File: config.mk
export PLATFORM = ihp-sg13g2
export DESIGN_NAME = in_port_ctrl
export DESIGN_NICKNAME = d
export VERILOG_FILES = /design/src/rtl/in_port_ctrl.sv
export SDC_FILE = /design/constraint.sdc
export NUM_CORES = 1
export LEC_CHECK = 0
export BUFFER_PORTS_ARGS = -buffer_cell sg13g2_buf_2
export CORE_UTILIZATION = 58
export CTS_BUF_LIST = sg13g2_buf_8
export CTS_CLUSTER_DIAMETER = 80
export DETAILED_ROUTE_END_ITERATION = 8
export HOLD_SLACK_MARGIN = 0.08
export PLACE_DENSITY = 0.82
export SETUP_SLACK_MARGIN = 0.15
export SYNTH_ARGS = -nofsm -noshare
export SYNTH_HDL_FRONTEND = slang
export SYNTH_SLANG_ARGS = --single-unit
export TNS_END_PERCENT = 30
File: constraint.sdc
create_clock -name clk -period 1.4 [get_ports clk]
set_clock_uncertainty 0.1 [all_clocks]
set_input_delay 0.21 -clock clk [delete_from_list [all_inputs] [get_ports clk]]
set_output_delay 0.21 -clock clk [all_outputs]
set_load 0.05 [all_outputs]
File: src/rtl/in_port_ctrl.sv
// rtl/in_port_ctrl.sv - input-port byte FIFO with show-ahead CPU read and interrupt request
//
// Purpose:
//   Buffers bytes from an external source (valid/ready handshake) in a DEPTH-entry
//   FIFO, presents the head to the CPU IN datapath and pops it on cpu_rd. When
//   INPORT_IRQ_EN is defined, an interrupt FSM (IDLE -> FIRE -> WAIT -> GAP)
//   produces a one-cycle int_sig pulse while unread data is pending. When it is
//   undefined, int_sig is tied to 0, int_done is ignored and the CPU polls.
//
// Ports:
//   clk        in   system clock, rising edge
//   rst        in   synchronous active-high reset
//   ext_data   in   external byte
//   ext_valid  in   external byte present
//   ext_ready  out  FIFO can accept a byte
//   cpu_rd     in   one-cycle read strobe, pops the head
//   cpu_data   out  FIFO head, 0 when empty
//   cpu_empty  out  FIFO empty
//   fifo_count out  stored entries
//   int_done   in   one-cycle RTI pulse, ends service without a read
//   int_sig    out  interrupt request pulse
//
// Configuration macro: INPORT_IRQ_EN

module in_port_ctrl #(
    parameter int WIDTH = 8,
    parameter int DEPTH = 4,
    parameter int PTR_W = 2
) (
    input  logic             clk,
    input  logic             rst,
    input  logic [WIDTH-1:0] ext_data,
    input  logic             ext_valid,
    output logic             ext_ready,
    input  logic             cpu_rd,
    output logic [WIDTH-1:0] cpu_data,
    output logic             cpu_empty,
    output logic [PTR_W:0]   fifo_count,
    input  logic             int_done,
    output logic             int_sig
);

    localparam logic [PTR_W:0] FULL_COUNT = (PTR_W + 1)'(DEPTH);

    logic [WIDTH-1:0] mem_q [DEPTH];
    logic [PTR_W-1:0] wr_ptr_q, wr_ptr_d;
    logic [PTR_W-1:0] rd_ptr_q, rd_ptr_d;
    logic [PTR_W:0]   count_q, count_d;
    logic             rst_q;

    logic full;
    logic push;
    logic pop;

    // rst_q keeps ext_ready low for the cycle right after a reset edge.
    assign full       = (count_q == FULL_COUNT);
    assign ext_ready  = !full && !rst_q;
    assign cpu_empty  = (count_q == '0);
    assign fifo_count = count_q;
    assign push       = ext_valid && ext_ready;
    assign pop        = cpu_rd && !cpu_empty;

    // Show-ahead head; forced to 0 so stale storage never leaks when empty.
    assign cpu_data = cpu_empty ? '0 : mem_q[rd_ptr_q];

    always_comb begin
        wr_ptr_d = wr_ptr_q;
        rd_ptr_d = rd_ptr_q;
        count_d  = count_q;
        if (push) begin
            wr_ptr_d = wr_ptr_q + 1'b1;
        end
        if (pop) begin
            rd_ptr_d = rd_ptr_q + 1'b1;
        end
        case ({push, pop})
            2'b10:   count_d = count_q + 1'b1;
            2'b01:   count_d = count_q - 1'b1;
            default: count_d = count_q;
        endcase
    end

    always_ff @(posedge clk) begin
        rst_q <= rst;
        if (rst) begin
            wr_ptr_q <= '0;
            rd_ptr_q <= '0;
            count_q  <= '0;
        end else begin
            wr_ptr_q <= wr_ptr_d;
            rd_ptr_q <= rd_ptr_d;
            count_q  <= count_d;
        end
    end

    // Storage needs no reset; occupancy is tracked by count_q.
    always_ff @(posedge clk) begin
        if (!rst && push) begin
            mem_q[wr_ptr_q] <= ext_data;
        end
    end

    a_no_overflow: assert property (@(posedge clk) disable iff (rst)
        (count_q <= FULL_COUNT) && !(push && full));
    a_no_underflow: assert property (@(posedge clk) disable iff (rst)
        !(pop && count_q == '0));

`ifdef INPORT_IRQ_EN
    typedef enum logic [1:0] {
        S_IDLE = 2'd0,
        S_FIRE = 2'd1,
        S_WAIT = 2'd2,
        S_GAP  = 2'd3
    } irq_state_e;

    irq_state_e state_q, state_d;
    logic       int_sig_q, int_sig_d;

    // int_sig is registered from the FIRE decode, so it lags FIRE by one
    // cycle: a push at edge N gives a pulse between edges N+2 and N+3.
    always_comb begin
        state_d   = state_q;
        int_sig_d = 1'b0;
        case (state_q)
            S_IDLE: begin
                if (!cpu_empty) begin
                    state_d = S_FIRE;
                end
            end
            S_FIRE: begin
                int_sig_d = 1'b1;
                state_d   = S_WAIT;
            end
            S_WAIT: begin
                if (pop || int_done) begin
                    state_d = S_GAP;
                end
            end
            S_GAP: begin
                state_d = S_IDLE;
            end
            default: state_d = S_IDLE;
        endcase
    end

    always_ff @(posedge clk) begin
        if (rst) begin
            state_q   <= S_IDLE;
            int_sig_q <= 1'b0;
        end else begin
            state_q   <= state_d;
            int_sig_q <= int_sig_d;
        end
    end

    assign int_sig = int_sig_q;
`else
    logic unused_int_done;
    assign unused_int_done = int_done;
    assign int_sig         = 1'b0;
`endif

endmodule

## After elaboration in Yosys (flattened, before gate mapping)

Memories as Yosys holds them, arrays and structs flattened. A register that Yosys moved wholly into a read port is not among the register bits.
Index checks and enable logic that the tools add are counted.

| word-level totals | value |
|---|---|
| bits in read-only memories | 0 |
| bits in latches | 0 |
| input port bits | 13 |
| memories | 1 |
| bits in writable memories | 32 |
| bits in registers | 8 |
| logic and storage cells | 28 |

| cells by class | value |
|---|---|
| div/mod/pow operators | 0 |
| shifts and indexed selects | 0 |
| add/sub/neg operators | 4 |
| order comparisons | 0 |
| eq/ne operators | 3 |
| muxes and demuxes | 6 |
| $mul | 0 |
| reduce and logical (&&, ||, !) cells | 10 |
| bitwise logic cells | 0 |

Memories:

| memory | words | width | rd ports | clocked after Yosys merged registers in | write ports | line | text |
|---|---|---|---|---|---|---|---|
| mem_q | 4 | 8 | 1 | 1 | 1 | 45 | `logic [WIDTH-1:0] mem_q [DEPTH];` |

Operator list:

| operator | count |
|---|---|
| 8-bit two-way mux | 1 |
| 3-bit one-hot mux with 2 select lines | 1 |
| 2-bit by 1-bit adder with 2-bit output (second input constant) | 2 |
| 1-bit logical AND | 4 |
| 1-bit logical NOT | 4 |
| 2-bit two-way mux | 2 |
| 3-bit by 1-bit adder with 3-bit output (second input constant) | 1 |
| 3-bit equality test (second input constant) | 1 |
| 3-bit logical NOT | 1 |
| 3-bit by 1-bit subtractor with 3-bit output (second input constant) | 1 |
| 2-bit by 1-bit equality test with 1-bit output (second input constant) | 1 |
| 2-bit equality test (second input constant) | 1 |
| 1-bit two-way mux | 2 |
| 2-bit nonzero test | 1 |

## Longest topological paths before layout

Gate-level depths: netlist of the first run.

| depth | value |
|---|---|
| depth after elaboration | 7 |
| depth in mapped cells | 5 |
| depth with buffers taken out | 4 |

## Worst setup path after synthesis of the first run

Ideal clock, no wire load.

| path | value |
|---|---|
| path type | register to output |
| start | reg count_q[2], in the netlist fifo_count[2] |
| end | out cpu_data[0] |
| required time | 1,090 ps |
| data arrival time | 1,155 ps |
| path slack | -65 ps |
| cell stages (with the launch flop) | 4 |
| cells stage by stage | dfrbpq_1 nor3_1 buf_1 nor2b_1 |

| between the ends | value |
|---|---|
| word-level cells in the longest chain between the ends | 2 |

RTL lines:

| item | line | text |
|---|---|---|
| from (decl) | 48 | `logic [PTR_W:0] count_q, count_d;` |
| from (signal assigned) | 92 | `count_q <= count_d;` |
| 3-bit logical NOT | 58 | `assign cpu_empty = (count_q == '0);` |
| named net cpu_empty | 37 | `output logic cpu_empty,` |
| 8-bit two-way mux | 64 | `assign cpu_data = cpu_empty ? '0 : mem_q[rd_ptr_q];` |
| to (decl) | 36 | `output logic [WIDTH-1:0] cpu_data,` |

The timed path passes the listed nets, and every way through them passes these cells.

==> results of run 1 <==
-- layer usage --
layer   part of all wire  vias to the layer above  wire length, um
Metal1                 -                      661                -
Metal2              0.58                      523             3152
Metal3              0.41                        9             2235
Metal4            0.0075                        2               41
Metal5            0.0060                        -               33
-- synthesized netlist by cell type, drive strengths merged --
library cell and n:
dfrbpq 42, mux2 32, nor2b 10, mux4 8, nor2 8, buf 7, a21oi 5, nand2 3
nand2b 3, nor4 3, xnor2 3, a21o 2, inv 2, nand4 2, and2 1, and3 1
nand3 1, nand3b 1, nor3 1, o21ai 1, or2 1, tiehi 1, tielo 1, xor2 1
-- logic make-up after synthesis --
| logic type | share of synthesized area |
|---|---|
| simple gates | 0.09668 |
| other cells | 0.004092 |
| compound gates | 0.02251 |
| xor+xnor | 0.01637 |
| buf+inv | 0.02302 |
| mux | 0.2573 |
| flops | 0.5801 |
-- flip-flops by register name, indices dropped and copies added (netlist names), named ones only --
name	flops
fifo_count	3
mem_q	32
rd_ptr_q	2
rst_q	1
wr_ptr_q	2
-- power groups by stage --
stage               combinational (W)  sequential, W  clock [W]
global placement             0.000349        0.00192          0
global route                 0.000400        0.00193   0.000859
floorplan                    0.000298        0.00191          0
finish                       0.000374        0.00192   0.000801
CTS                          0.000366        0.00192   0.000813
detailed placement           0.000357        0.00193          0
-- layout by cell type, fill, tap and decap left out, types with 3 or more instances in the layout --
master / Yosys / routed
buf_1: 4 / 4
inv_1: 2 / 8
buf_4: 0 / 9
nand2_1: 3 / 3
nor2b_2: 0 / 8
a21oi_1: 5 / 4
dfrbpq_1: 42 / 38
mux2_1: 17 / 17
dfrbpq_2: 0 / 4
xnor2_1: 3 / 3
nor2_1: 8 / 7
buf_2: 2 / 19
mux2_2: 15 / 15
mux4_1: 8 / 8
tiehi: 1 / 42
buf_8: 1 / 12
-- through the flow --
step	hold WS (ns)	std cells	power (W)	area, um^2	util
detailed placement	0.2105	209	0.002289	4119	0.7006
global route	0.1299	224	0.003191	4474	0.7611
CTS	0.1217	224	0.003098	4413	0.7506
finish	0.1289	224	0.003092	4474	0.7611
global placement	0.2082	209	0.002270	4119	0.7006
floorplan	0.1422	181	0.002209	3885	-
-- worst paths after layout --
path	to	depth (start not counted)	slack [ns]
worst max-delay path	cpu_data[7]	4	0.18
worst min-delay path	rd_ptr_q[0]$_SDFFE_PP0P_	2	0.13
worst max register to register	mem_q[1][1]$_DFFE_PP_	5	0.22
worst min register to register	mem_q[1][0]$_DFFE_PP_	1	0.22
-- worst max-delay path, cell delays in order, from the launching register on --
cell and delay, ns:
dfrbpq_1 0.22, buf_8 0.11, mux4_1 0.22, nor2b_2 0.09
buf_4 0.10
-- cell type report --
class	instances	area [um^2]	share of cell area
Clock buffer	9	212.3	0.04745
Clock inverter	6	32.66	0.007299
Inverter	2	10.89	0.002433
Multi-Input combinational cell	87	1439	0.3216
Sequential cell	42	2065	0.4615
Tie cell	43	312.1	0.06975
Timing Repair Buffer	35	402.8	0.09002
-- repair_timing --
item,CTS,global route
hold buffers,0,0
resized for setup,10,10
setup endpoints to repair,17,34
==> summary.md, run 1 <==
| Metric | Value |
|---|---|
| Relative slew margins | `0.9275` |
| Largest net degree at the start of global routing | `9` |
| Sink Count | `42` |
| Vias per Instance | `5.335` |
| DRC violations left | `0` |
| RR Startpoint | `rst_q$_DFF_P_` |
| Worst-path maximum fanout | `4` |
| Port Buffers | `24` |
| Switching Share | `0.1651` |
| Drt pass-1 iters | `4` |
| Final setup vio count | `0` |
| Yosys cell types | `29` |
| Diodes inserted | `0` |
| Outcome | `finished clean` |
| Setup bufs post-CTS | `0` |
| Initial antenna violation count | `0` |
| CTS tree | `built` |
| Clock Latency Late Sink | `0.17 ns` |
| Max cap viols | `0` |
| Ys Warns | `1` |
| Chip width | `approximately 110 um` |
| Arr. time, crit path | `0.91 ns` |
| P per Cell Area | `a little under 700 nW/um^2` |
| Vias in the first global route | `1292` |
| Critical Path RT | `1.09 ns` |
| DIE AREA | `around 13000 um^2` |
| Pins over their fanout limit | `0` |
| RSZ-0062 raised after global routing | `yes` |
| I/O Pins | `27` |
| Final Slew Violations | `0` |
| Avg Cell Area, Syn | `approximately 25 um^2` |
| Core ar. | `5879 um^2` |
| Dpl hpwl | `just over 4 mm` |
| Hold Crit Class | `primary input to flip-flop` |
| Yosys top cell area share | `0.5801` |
| Row count | `20` |
| Tapcells | `0` |
| Fillers | `239` |
| Die Y | `113.2 um` |
| Via count | `around 1200` |
| Initial Util | `0.6034` |
| Seq/Total Area, Yosys | `0.5801` |
| H-tree lvl count | `3` |
| GR Overflow Total | `0` |
| Fin crit share | `0.8743` |
| Final wirelength | `5.462 mm` |
| Antenna-violating nets left | `0` |
| Area leader, netlist | `dfrbpq_1` |
| Hold Violations, Final | `0` |
| Metal2 Usage GRT | `0.1677` |
| Clock slew at reported path FFs | `0.03 ns` |
| Busiest grt layer | `Metal2` |
| Setup WS pre-CTS | `0.1035 ns` |
| Total GRT Usage | `0.06349` |
| Area contributors post-synth | `dfrbpq_1, mux2_1, mux4_1` |
| First-pass GRT wire length | `between 8 and 9 mm` |
| Metal3 Resource Use GR | `0.09516` |
| Clk network pwr share | `0.259` |
| Critical path class | `flip-flop to primary output` |
| Final min period | `1.224 ns` |
| Flops & latches, synth | `42` |
| Nets | `233` |
| Synth Cell Area | `3547 um^2` |
| Hold Crit Start | `rst` |
| VDD IR max | `4651 uV` |
| Clk buf depth | `2` |
| Setup tns final | `0 ns` |
| Crit. End Element | `primary output` |
| Share of layout cells above drive strength 1 | `0.3304` |
| Startpoint Class | `flip-flop` |
| Setup slack after layout | `roughly 0.18 ns` |
| Grt Metal4 use | `0` |
| Fmax | `817.0 MHz` |
| Wire per inst | `between 20 and 25 um` |
| Synth-to-Final Area Change | `26.14%` |
| Sequential Power Share | `0.620` |
| Iteration-0 DRC Markers | `50` |
| Syn Inst Count | `140` |
| Sw Pwr | `0.0005106 W` |
| Routability-driven placement congestion ratio | `0.4538` |
| Worst Tran Pin Value | `0.1817 ns` |
| Combinational share of power | `0.121` |
| Leakage | `119.9 nW` |
| CTS buffer count | `9` |
| Internal power | `between 0.002 and 0.003 W` |
| Clk root buf | `buf_8` |
Power figures use the tool's default switching activity.
==> inputs of run 2 (changes only) <==
--- a/config.mk
+++ b/config.mk
@@ -7,10 +7,10 @@
 export LEC_CHECK = 0
 export BUFFER_PORTS_ARGS = -buffer_cell sg13g2_buf_2
-export CORE_UTILIZATION = 58
+export CORE_UTILIZATION = 39
 export CTS_BUF_LIST = sg13g2_buf_8
 export CTS_CLUSTER_DIAMETER = 80
 export DETAILED_ROUTE_END_ITERATION = 8
 export HOLD_SLACK_MARGIN = 0.08
-export PLACE_DENSITY = 0.82
+export PLACE_DENSITY = 0.58
 export SETUP_SLACK_MARGIN = 0.15
 export SYNTH_ARGS = -nofsm -noshare
==> constraint.sdc (replaced) <==
create_clock -name clk -period 1.4 [get_ports clk]
set_clock_uncertainty 0.1 [all_clocks]
set_input_delay 0.28 -clock clk [delete_from_list [all_inputs] [get_ports clk]]
set_output_delay 0.28 -clock clk [all_outputs]
set_load 0.05 [all_outputs]
==> summary.md, run 2 (same netlist as run 1, synthesis figures left out) <==
| Metric | Value |
|---|---|
| Outcome | `finished clean` |
| GR Overflow Total | `0 (unchanged)` |
| Hold path depth | `2 (unchanged)` |
| Setup slack after layout | `0.1068 ns (-0.06926 ns)` |
| Drt pass-1 iters | `4 (unchanged)` |
| Wire per inst | `25.87 um (+6.1%)` |
| Antenna-violating nets left | `0 (unchanged)` |
| Worst path top cell family by delay | `flip-flops` |
| Fmax | `773.3 MHz (-5.4%)` |
| Worst-path maximum fanout | `6 (+2)` |
| RSZ-0062 raised after global routing | `yes` |
| CTS tree | `built` |
| Tapcells | `0 (unchanged)` |
| Routed Metal4 length | `104 um (+150%)` |
| Initial antenna violation count | `0 (unchanged)` |
| H-tree lvl count | `3 (unchanged)` |
| Setup WS pre-CTS | `-0.02032 ns (-0.1238 ns)` |
| Core ar. | `8622 um^2 (+47%)` |
| Crit-path max cell delay | `0.22 ns (about the same)` |
| DIE AREA | `17000 um^2 (+33%)` |
| Critical Path RT | `1.02 ns (-0.07 ns)` |
| Pins over their fanout limit | `0 (unchanged)` |
| First-pass GRT wire length | `9.244 mm (+8.4%)` |
| Chip width | `130.4 um (+15%)` |
| I/O Pins | `27 (unchanged)` |
| Port Buffers | `24 (unchanged)` |
| Nets | `238 (+2.1%)` |
| R2r setup slk | `0.20 ns (-0.02 ns)` |
| Relative slew margins | `0.9332 (+0.005632)` |
| R2R cell count | `5 (unchanged)` |
| Fin crit share | `0.9237 (+0.04947)` |
| CP Buf/Inv Count | `2 (unchanged)` |
| Crit. End Element | `primary output` |
| P per Cell Area | `684.6 nW/um^2 (-0.93%)` |
| Largest net degree at the start of global routing | `9 (unchanged)` |
| Arr. time, crit path | `0.91 ns (about the same)` |
| Clock Latency Late Sink | `0.17 ns (about the same)` |
| VDD IR max | `5139 uV (+10%)` |
| Metal3 wire length | `2.539 mm (+14%)` |
| Initial Util | `0.4114 (-0.1920)` |
| DRC violations left | `0 (unchanged)` |
| CP max stage cell | `dfrbpq_2` |
| Diodes inserted | `0 (unchanged)` |
| Total GRT Usage | `0.05055 (-0.01295)` |
| Non-filler cells, final | `229 (+2.2%)` |
| Synth-to-Final Area Change | `28.75%` |
| Reg area | `2067 um^2 (about the same)` |
| Vias per Instance | `5.437 (+1.9%)` |
| Crit-path most repeated cell | `buf_8` |
| Iteration-0 DRC Markers | `75 (+50%)` |
| Final setup vio count | `0 (unchanged)` |
| Multi-input gate area | `1439 um^2 (unchanged)` |
| Row count | `24 (+20%)` |
| DP Cell Count | `210 (+0.48%)` |
| Clk buf depth | `2 (unchanged)` |
| Biggest register | `mem_q` |
| Sink Count | `42 (unchanged)` |
| FF-to-FF End | `mem_q[0][3]$_DFFE_PP_` |
| Metal2 WL | `3.262 mm (+3.5%)` |
| Util after Layout | `0.5297 (-0.2314)` |
| Hold slack | `0.1958 ns (+0.06695 ns)` |
| Worst Tran Pin Value | `0.1676 ns (-0.01412 ns)` |
| Max cap viols | `0 (unchanged)` |
| Max reg flops | `32 (unchanged)` |
| Vias in the first global route | `1391 (+7.7%)` |
| Hold Path Sink | `rd_ptr_q[0]$_SDFFE_PP0P_` |
| RR Startpoint | `rst_q$_DFF_P_` |
| Hold-fix buffers, CTS | `0 (unchanged)` |
| Share of layout cells above drive strength 1 | `0.3275 (-0.002846)` |
| Cells along the critical path | `buf_8, mux4_1, nor2b_2, buf_8` |
| Leakage | `282.7 nW (+140%)` |
| Clk root buf | `buf_8` |
| Dpl hpwl | `4.297 mm (+4.8%)` |
| Fillers | `480 (+100%)` |
| Setup tns final | `0 ns (unchanged)` |
| Final Slew Violations | `0 (unchanged)` |
| Die Y | `130.4 um (+15%)` |
| Most common cell after layout, fill and taps aside | `tiehi` |
| Final wirelength | `5.924 mm (+8.5%)` |
| Hold Crit Start | `rst` |
| Hold Violations, Final | `0 (unchanged)` |
| Routability-driven placement congestion ratio | `0.4718 (+4.0%)` |
| Hold Crit Class | `primary input to flip-flop` |
| Critical path class | `flip-flop to primary output` |
| Most frequent cells in the layout | `tiehi, dfrbpq_1, buf_2` |
| Startpoint Class | `flip-flop` |
| Via count | `1245 (+4.2%)` |
| Clock slew at reported path FFs | `0.03 ns (about the same)` |
| Final min period | `1.293 ns (+0.06926 ns)` |
| CTS buffer count | `9 (unchanged)` |
-- run 2: changes by cell type in the layout (fill, tap and decap cells not counted), sizes merged --
cell and change:
buf +5
-- run 2: how the worst max path moves through the flow --
| stage | from | endpoint | slack, ns | depth (start not counted) |
|---|---|---|---|---|
| finish | flip-flop | cpu_data[4] | 0.11 | 4 |
| global route | flip-flop | cpu_data[4] | 0.06 | 4 |
| CTS | flip-flop | cpu_data[4] | 0.08 | 4 |
| detailed placement | ext_valid | mem_q[3][2]$_DFFE_PP_ | -0.02 | 6 |
| global placement | ext_valid | mem_q[3][5]$_DFFE_PP_ | 0.02 | 6 |
| floorplan | fifo_count[0]$_SDFFE_PP0P_ | mem_q[2][0]$_DFFE_PP_ | 0.10 | 4 |
-- run 2: timing repair --
| action | CTS | global route |
|---|---|---|
| resized for setup | 14 | 6 |
| hold endpoints to repair | 0 | 0 |
| pin swaps | 1 | 1 |
| setup buffers | 1 | 3 |
| setup endpoints to repair | 16 | 26 |
| gates cloned | 0 | 0 |
-- run 2: cell type report --
class | count | share of cell area
sequential | 42 | 0.4525
multi-input combinational | 87 | 0.3151
timing repair buffer | 40 | 0.1081
tie | 43 | 0.06834
clock buffer | 9 | 0.04648
clock inverter | 6 | 0.007151
inverter | 2 | 0.002384
-- run 2: per-stage QoR --
stage	instance area (um^2)	power [W]
global placement	4159	0.002276
CTS	4511	0.003132
floorplan	3886	0.002209
global route	4567	0.003224
detailed placement	4159	0.002294
finish	4567	0.003127
-- run 2: where the power goes --
group / internal (W) / switching, W / total (W)
combinational: 0.000253 / 0.000137 / 0.000390
clock: 0.000485 / 0.000333 / 0.000819
sequential: 0.00186 / 0.0000632 / 0.00192
total: 0.00259 / 0.000533 / 0.00313
-- run 2: layer usage --
layer   up-vias  global-route usage  share of wire
Metal1      672                   -              -
Metal5        -                   0         0.0030
Metal3       31             0.08101           0.43
Metal4        6                   0          0.018
Metal2      536              0.1269           0.55
==> inputs of run 3 (changes only) <==
Settings changed: CELL_PAD_IN_SITES_DETAIL_PLACEMENT from default to 0, CELL_PAD_IN_SITES_GLOBAL_PLACEMENT from default to 1, PLACE_DENSITY 0.58 to 0.66.
==> summary.md, run 3 (same netlist as run 1, synthesis figures left out) <==
| Metric | Value |
|---|---|
| Outcome | `finished clean` |
| Util after Layout | `0.5299 (about the same)` |
| Multi-input gate area | `1433 um^2 (-0.38%)` |
| Chip width | `130.4 um (unchanged)` |
| Most frequent cells in the layout | `tiehi, dfrbpq_1, buf_8` |
| Core ar. | `8622 um^2 (unchanged)` |
| RSZ-0062 raised after global routing | `yes` |
| Setup tns final | `0 ns (unchanged)` |
| P per Cell Area | `681.7 nW/um^2 (-0.43%)` |
| Vias per Instance | `5.323 (-2.1%)` |
| Initial Util | `0.4114 (unchanged)` |
| Dpl hpwl | `4.337 mm (+0.91%)` |
| Hold slack | `0.1995 ns (+0.003660 ns)` |
| Crit. End Element | `primary output` |
| Clock Latency Late Sink | `0.17 ns (about the same)` |
| Share of layout cells above drive strength 1 | `0.3274 (about the same)` |
| H-tree lvl count | `3 (unchanged)` |
| Worst-path maximum fanout | `5 (-1)` |
| Relative slew margins | `0.9380 (+0.004786)` |
| Row count | `24 (unchanged)` |
| FF-to-FF End | `mem_q[3][3]$_DFFE_PP_` |
| Via count | `1203 (-3.4%)` |
| Die Y | `130.4 um (unchanged)` |
| Final min period | `1.262 ns (-0.03106 ns)` |
| Pins over their fanout limit | `0 (unchanged)` |
| Tapcells | `0 (unchanged)` |
| Final setup vio count | `0 (unchanged)` |
| Leakage | `288.2 nW (+1.9%)` |
| Vias in the first global route | `1393 (+0.14%)` |
| Fin crit share | `0.9015 (-0.02219)` |
| Setup bufs post-CTS | `0 (-1)` |
| Arr. time, crit path | `0.88 ns (-0.03 ns)` |
| Routed Metal4 length | `65 um (-38%)` |
| GR Overflow Total | `0 (unchanged)` |
| Clk root buf | `buf_8` |
| Max reg flops | `32 (unchanged)` |
| Worst Tran Pin Value | `0.1556 ns (-0.01200 ns)` |
| Diodes inserted | `0 (unchanged)` |
| R2r setup slk | `0.22 ns (+0.02 ns)` |
| Port Buffers | `24 (unchanged)` |
| DRC violations left | `0 (unchanged)` |
| Clock slew at reported path FFs | `0.03 ns (about the same)` |
| Fmax | `792.3 MHz (+2.5%)` |
| First-pass GRT wire length | `9.475 mm (+2.5%)` |
| Iteration-0 DRC Markers | `61 (-19%)` |
| Hold-fix buffers, CTS | `0 (unchanged)` |
| DIE AREA | `17000 um^2 (unchanged)` |
| Hold Violations, Final | `0 (unchanged)` |
| Hold path depth | `2 (unchanged)` |
| R2R cell count | `5 (unchanged)` |
| Nets | `235 (-1.3%)` |
| Routability-driven placement congestion ratio | `0.4668 (-1.1%)` |
| Most common cell after layout, fill and taps aside | `tiehi` |
| Metal2 WL | `3.426 mm (+5.0%)` |
| Synth-to-Final Area Change | `28.80% (about the same)` |
| Drt pass-1 iters | `4 (unchanged)` |
| Startpoint Class | `flip-flop` |
| Total GRT Usage | `0.05178 (+0.001236)` |
| Wire per inst | `26.04 um (+0.68%)` |
| Max cap viols | `0 (unchanged)` |
| CTS tree | `built` |
| Antenna-violating nets left | `0 (unchanged)` |
| Final Slew Violations | `0 (unchanged)` |
| Hold Crit Start | `rst` |
| Sink Count | `42 (unchanged)` |
| Placed cell areas | `4155 um^2 (about the same)` |
| Fin area | `4569 um^2 (about the same)` |
| Critical Path RT | `1.02 ns (about the same)` |
| Critical path class | `flip-flop to primary output` |
| Initial antenna violation count | `0 (unchanged)` |
| Hold Crit Class | `primary input to flip-flop` |
| Reg area | `2067 um^2 (unchanged)` |
| Top routing layer used | `Metal4` |
| Fillers | `457 (-4.8%)` |
| I/O Pins | `27 (unchanged)` |
| Final wirelength | `5.886 mm (-0.64%)` |
| Largest net degree at the start of global routing | `9 (unchanged)` |
| Clk buf depth | `2 (unchanged)` |
| CTS buffer count | `9 (unchanged)` |
| VDD IR max | `5283 uV (+2.8%)` |
| Biggest register | `mem_q` |
| RR Startpoint | `rst_q$_DFF_P_` |
| Metal3 wire length | `2.394 mm (-5.7%)` |
## run 3: changes by cell type in the layout (fill, tap and decap cells not counted), sizes merged
cell and change:
buf -3
## run 3: cell type report
class	count	area share
clock buffer	9	0.04647
clock inverter	6	0.007149
inverter	2	0.002383
multi-input combinational	87	0.3137
sequential	42	0.4523
tie	43	0.06831
timing repair buffer	37	0.1096
## run 3: power by group
group          switching, W  internal [W]
registers         0.0000631       0.00186
logic              0.000137      0.000259
clock network      0.000315      0.000485
## run 3: how the worst max path moves through the flow
stage	end
3_5_place_dp	mem_q[3][3]$_DFFE_PP_
6_report	cpu_data[4]
2_1_floorplan	mem_q[2][0]$_DFFE_PP_
5_1_grt	cpu_data[7]
4_1_cts	cpu_data[7]
3_3_place_gp	mem_q[1][2]$_DFFE_PP_
## run 3: stage by stage
stage | total power, W | cells | setup slack (ns)
4_1_cts | 0.003127 | 226 | 0.1200
2_1_floorplan | 0.002209 | 181 | 0.1043
5_1_grt | 0.003227 | 226 | 0.08021
3_5_place_dp | 0.002291 | 211 | 0.08768
6_report | 0.003114 | 226 | 0.1378
3_3_place_gp | 0.002277 | 211 | 0.1492
## run 3: worst max-delay path, stage by stage, from the launching register on
cell,delay (ns)
dfrbpq_2,0.20
buf_8,0.09
mux4_1,0.19
nor2b_2,0.13
buf_8,0.11
## run 3: repair_timing
item                                    CTS  global route
endpoints found under the setup margin    9            23
gates resized for setup                  21             5
pin swaps                                 0             0
## run 3: metal layers
| metal | track usage | up-vias |
|---|---|---|
| Metal5 | 0 | - |
| Metal1 | - | 665 |
| Metal2 | 0.1343 | 530 |
| Metal4 | 0.001644 | 0 |
| Metal3 | 0.07856 | 8 |
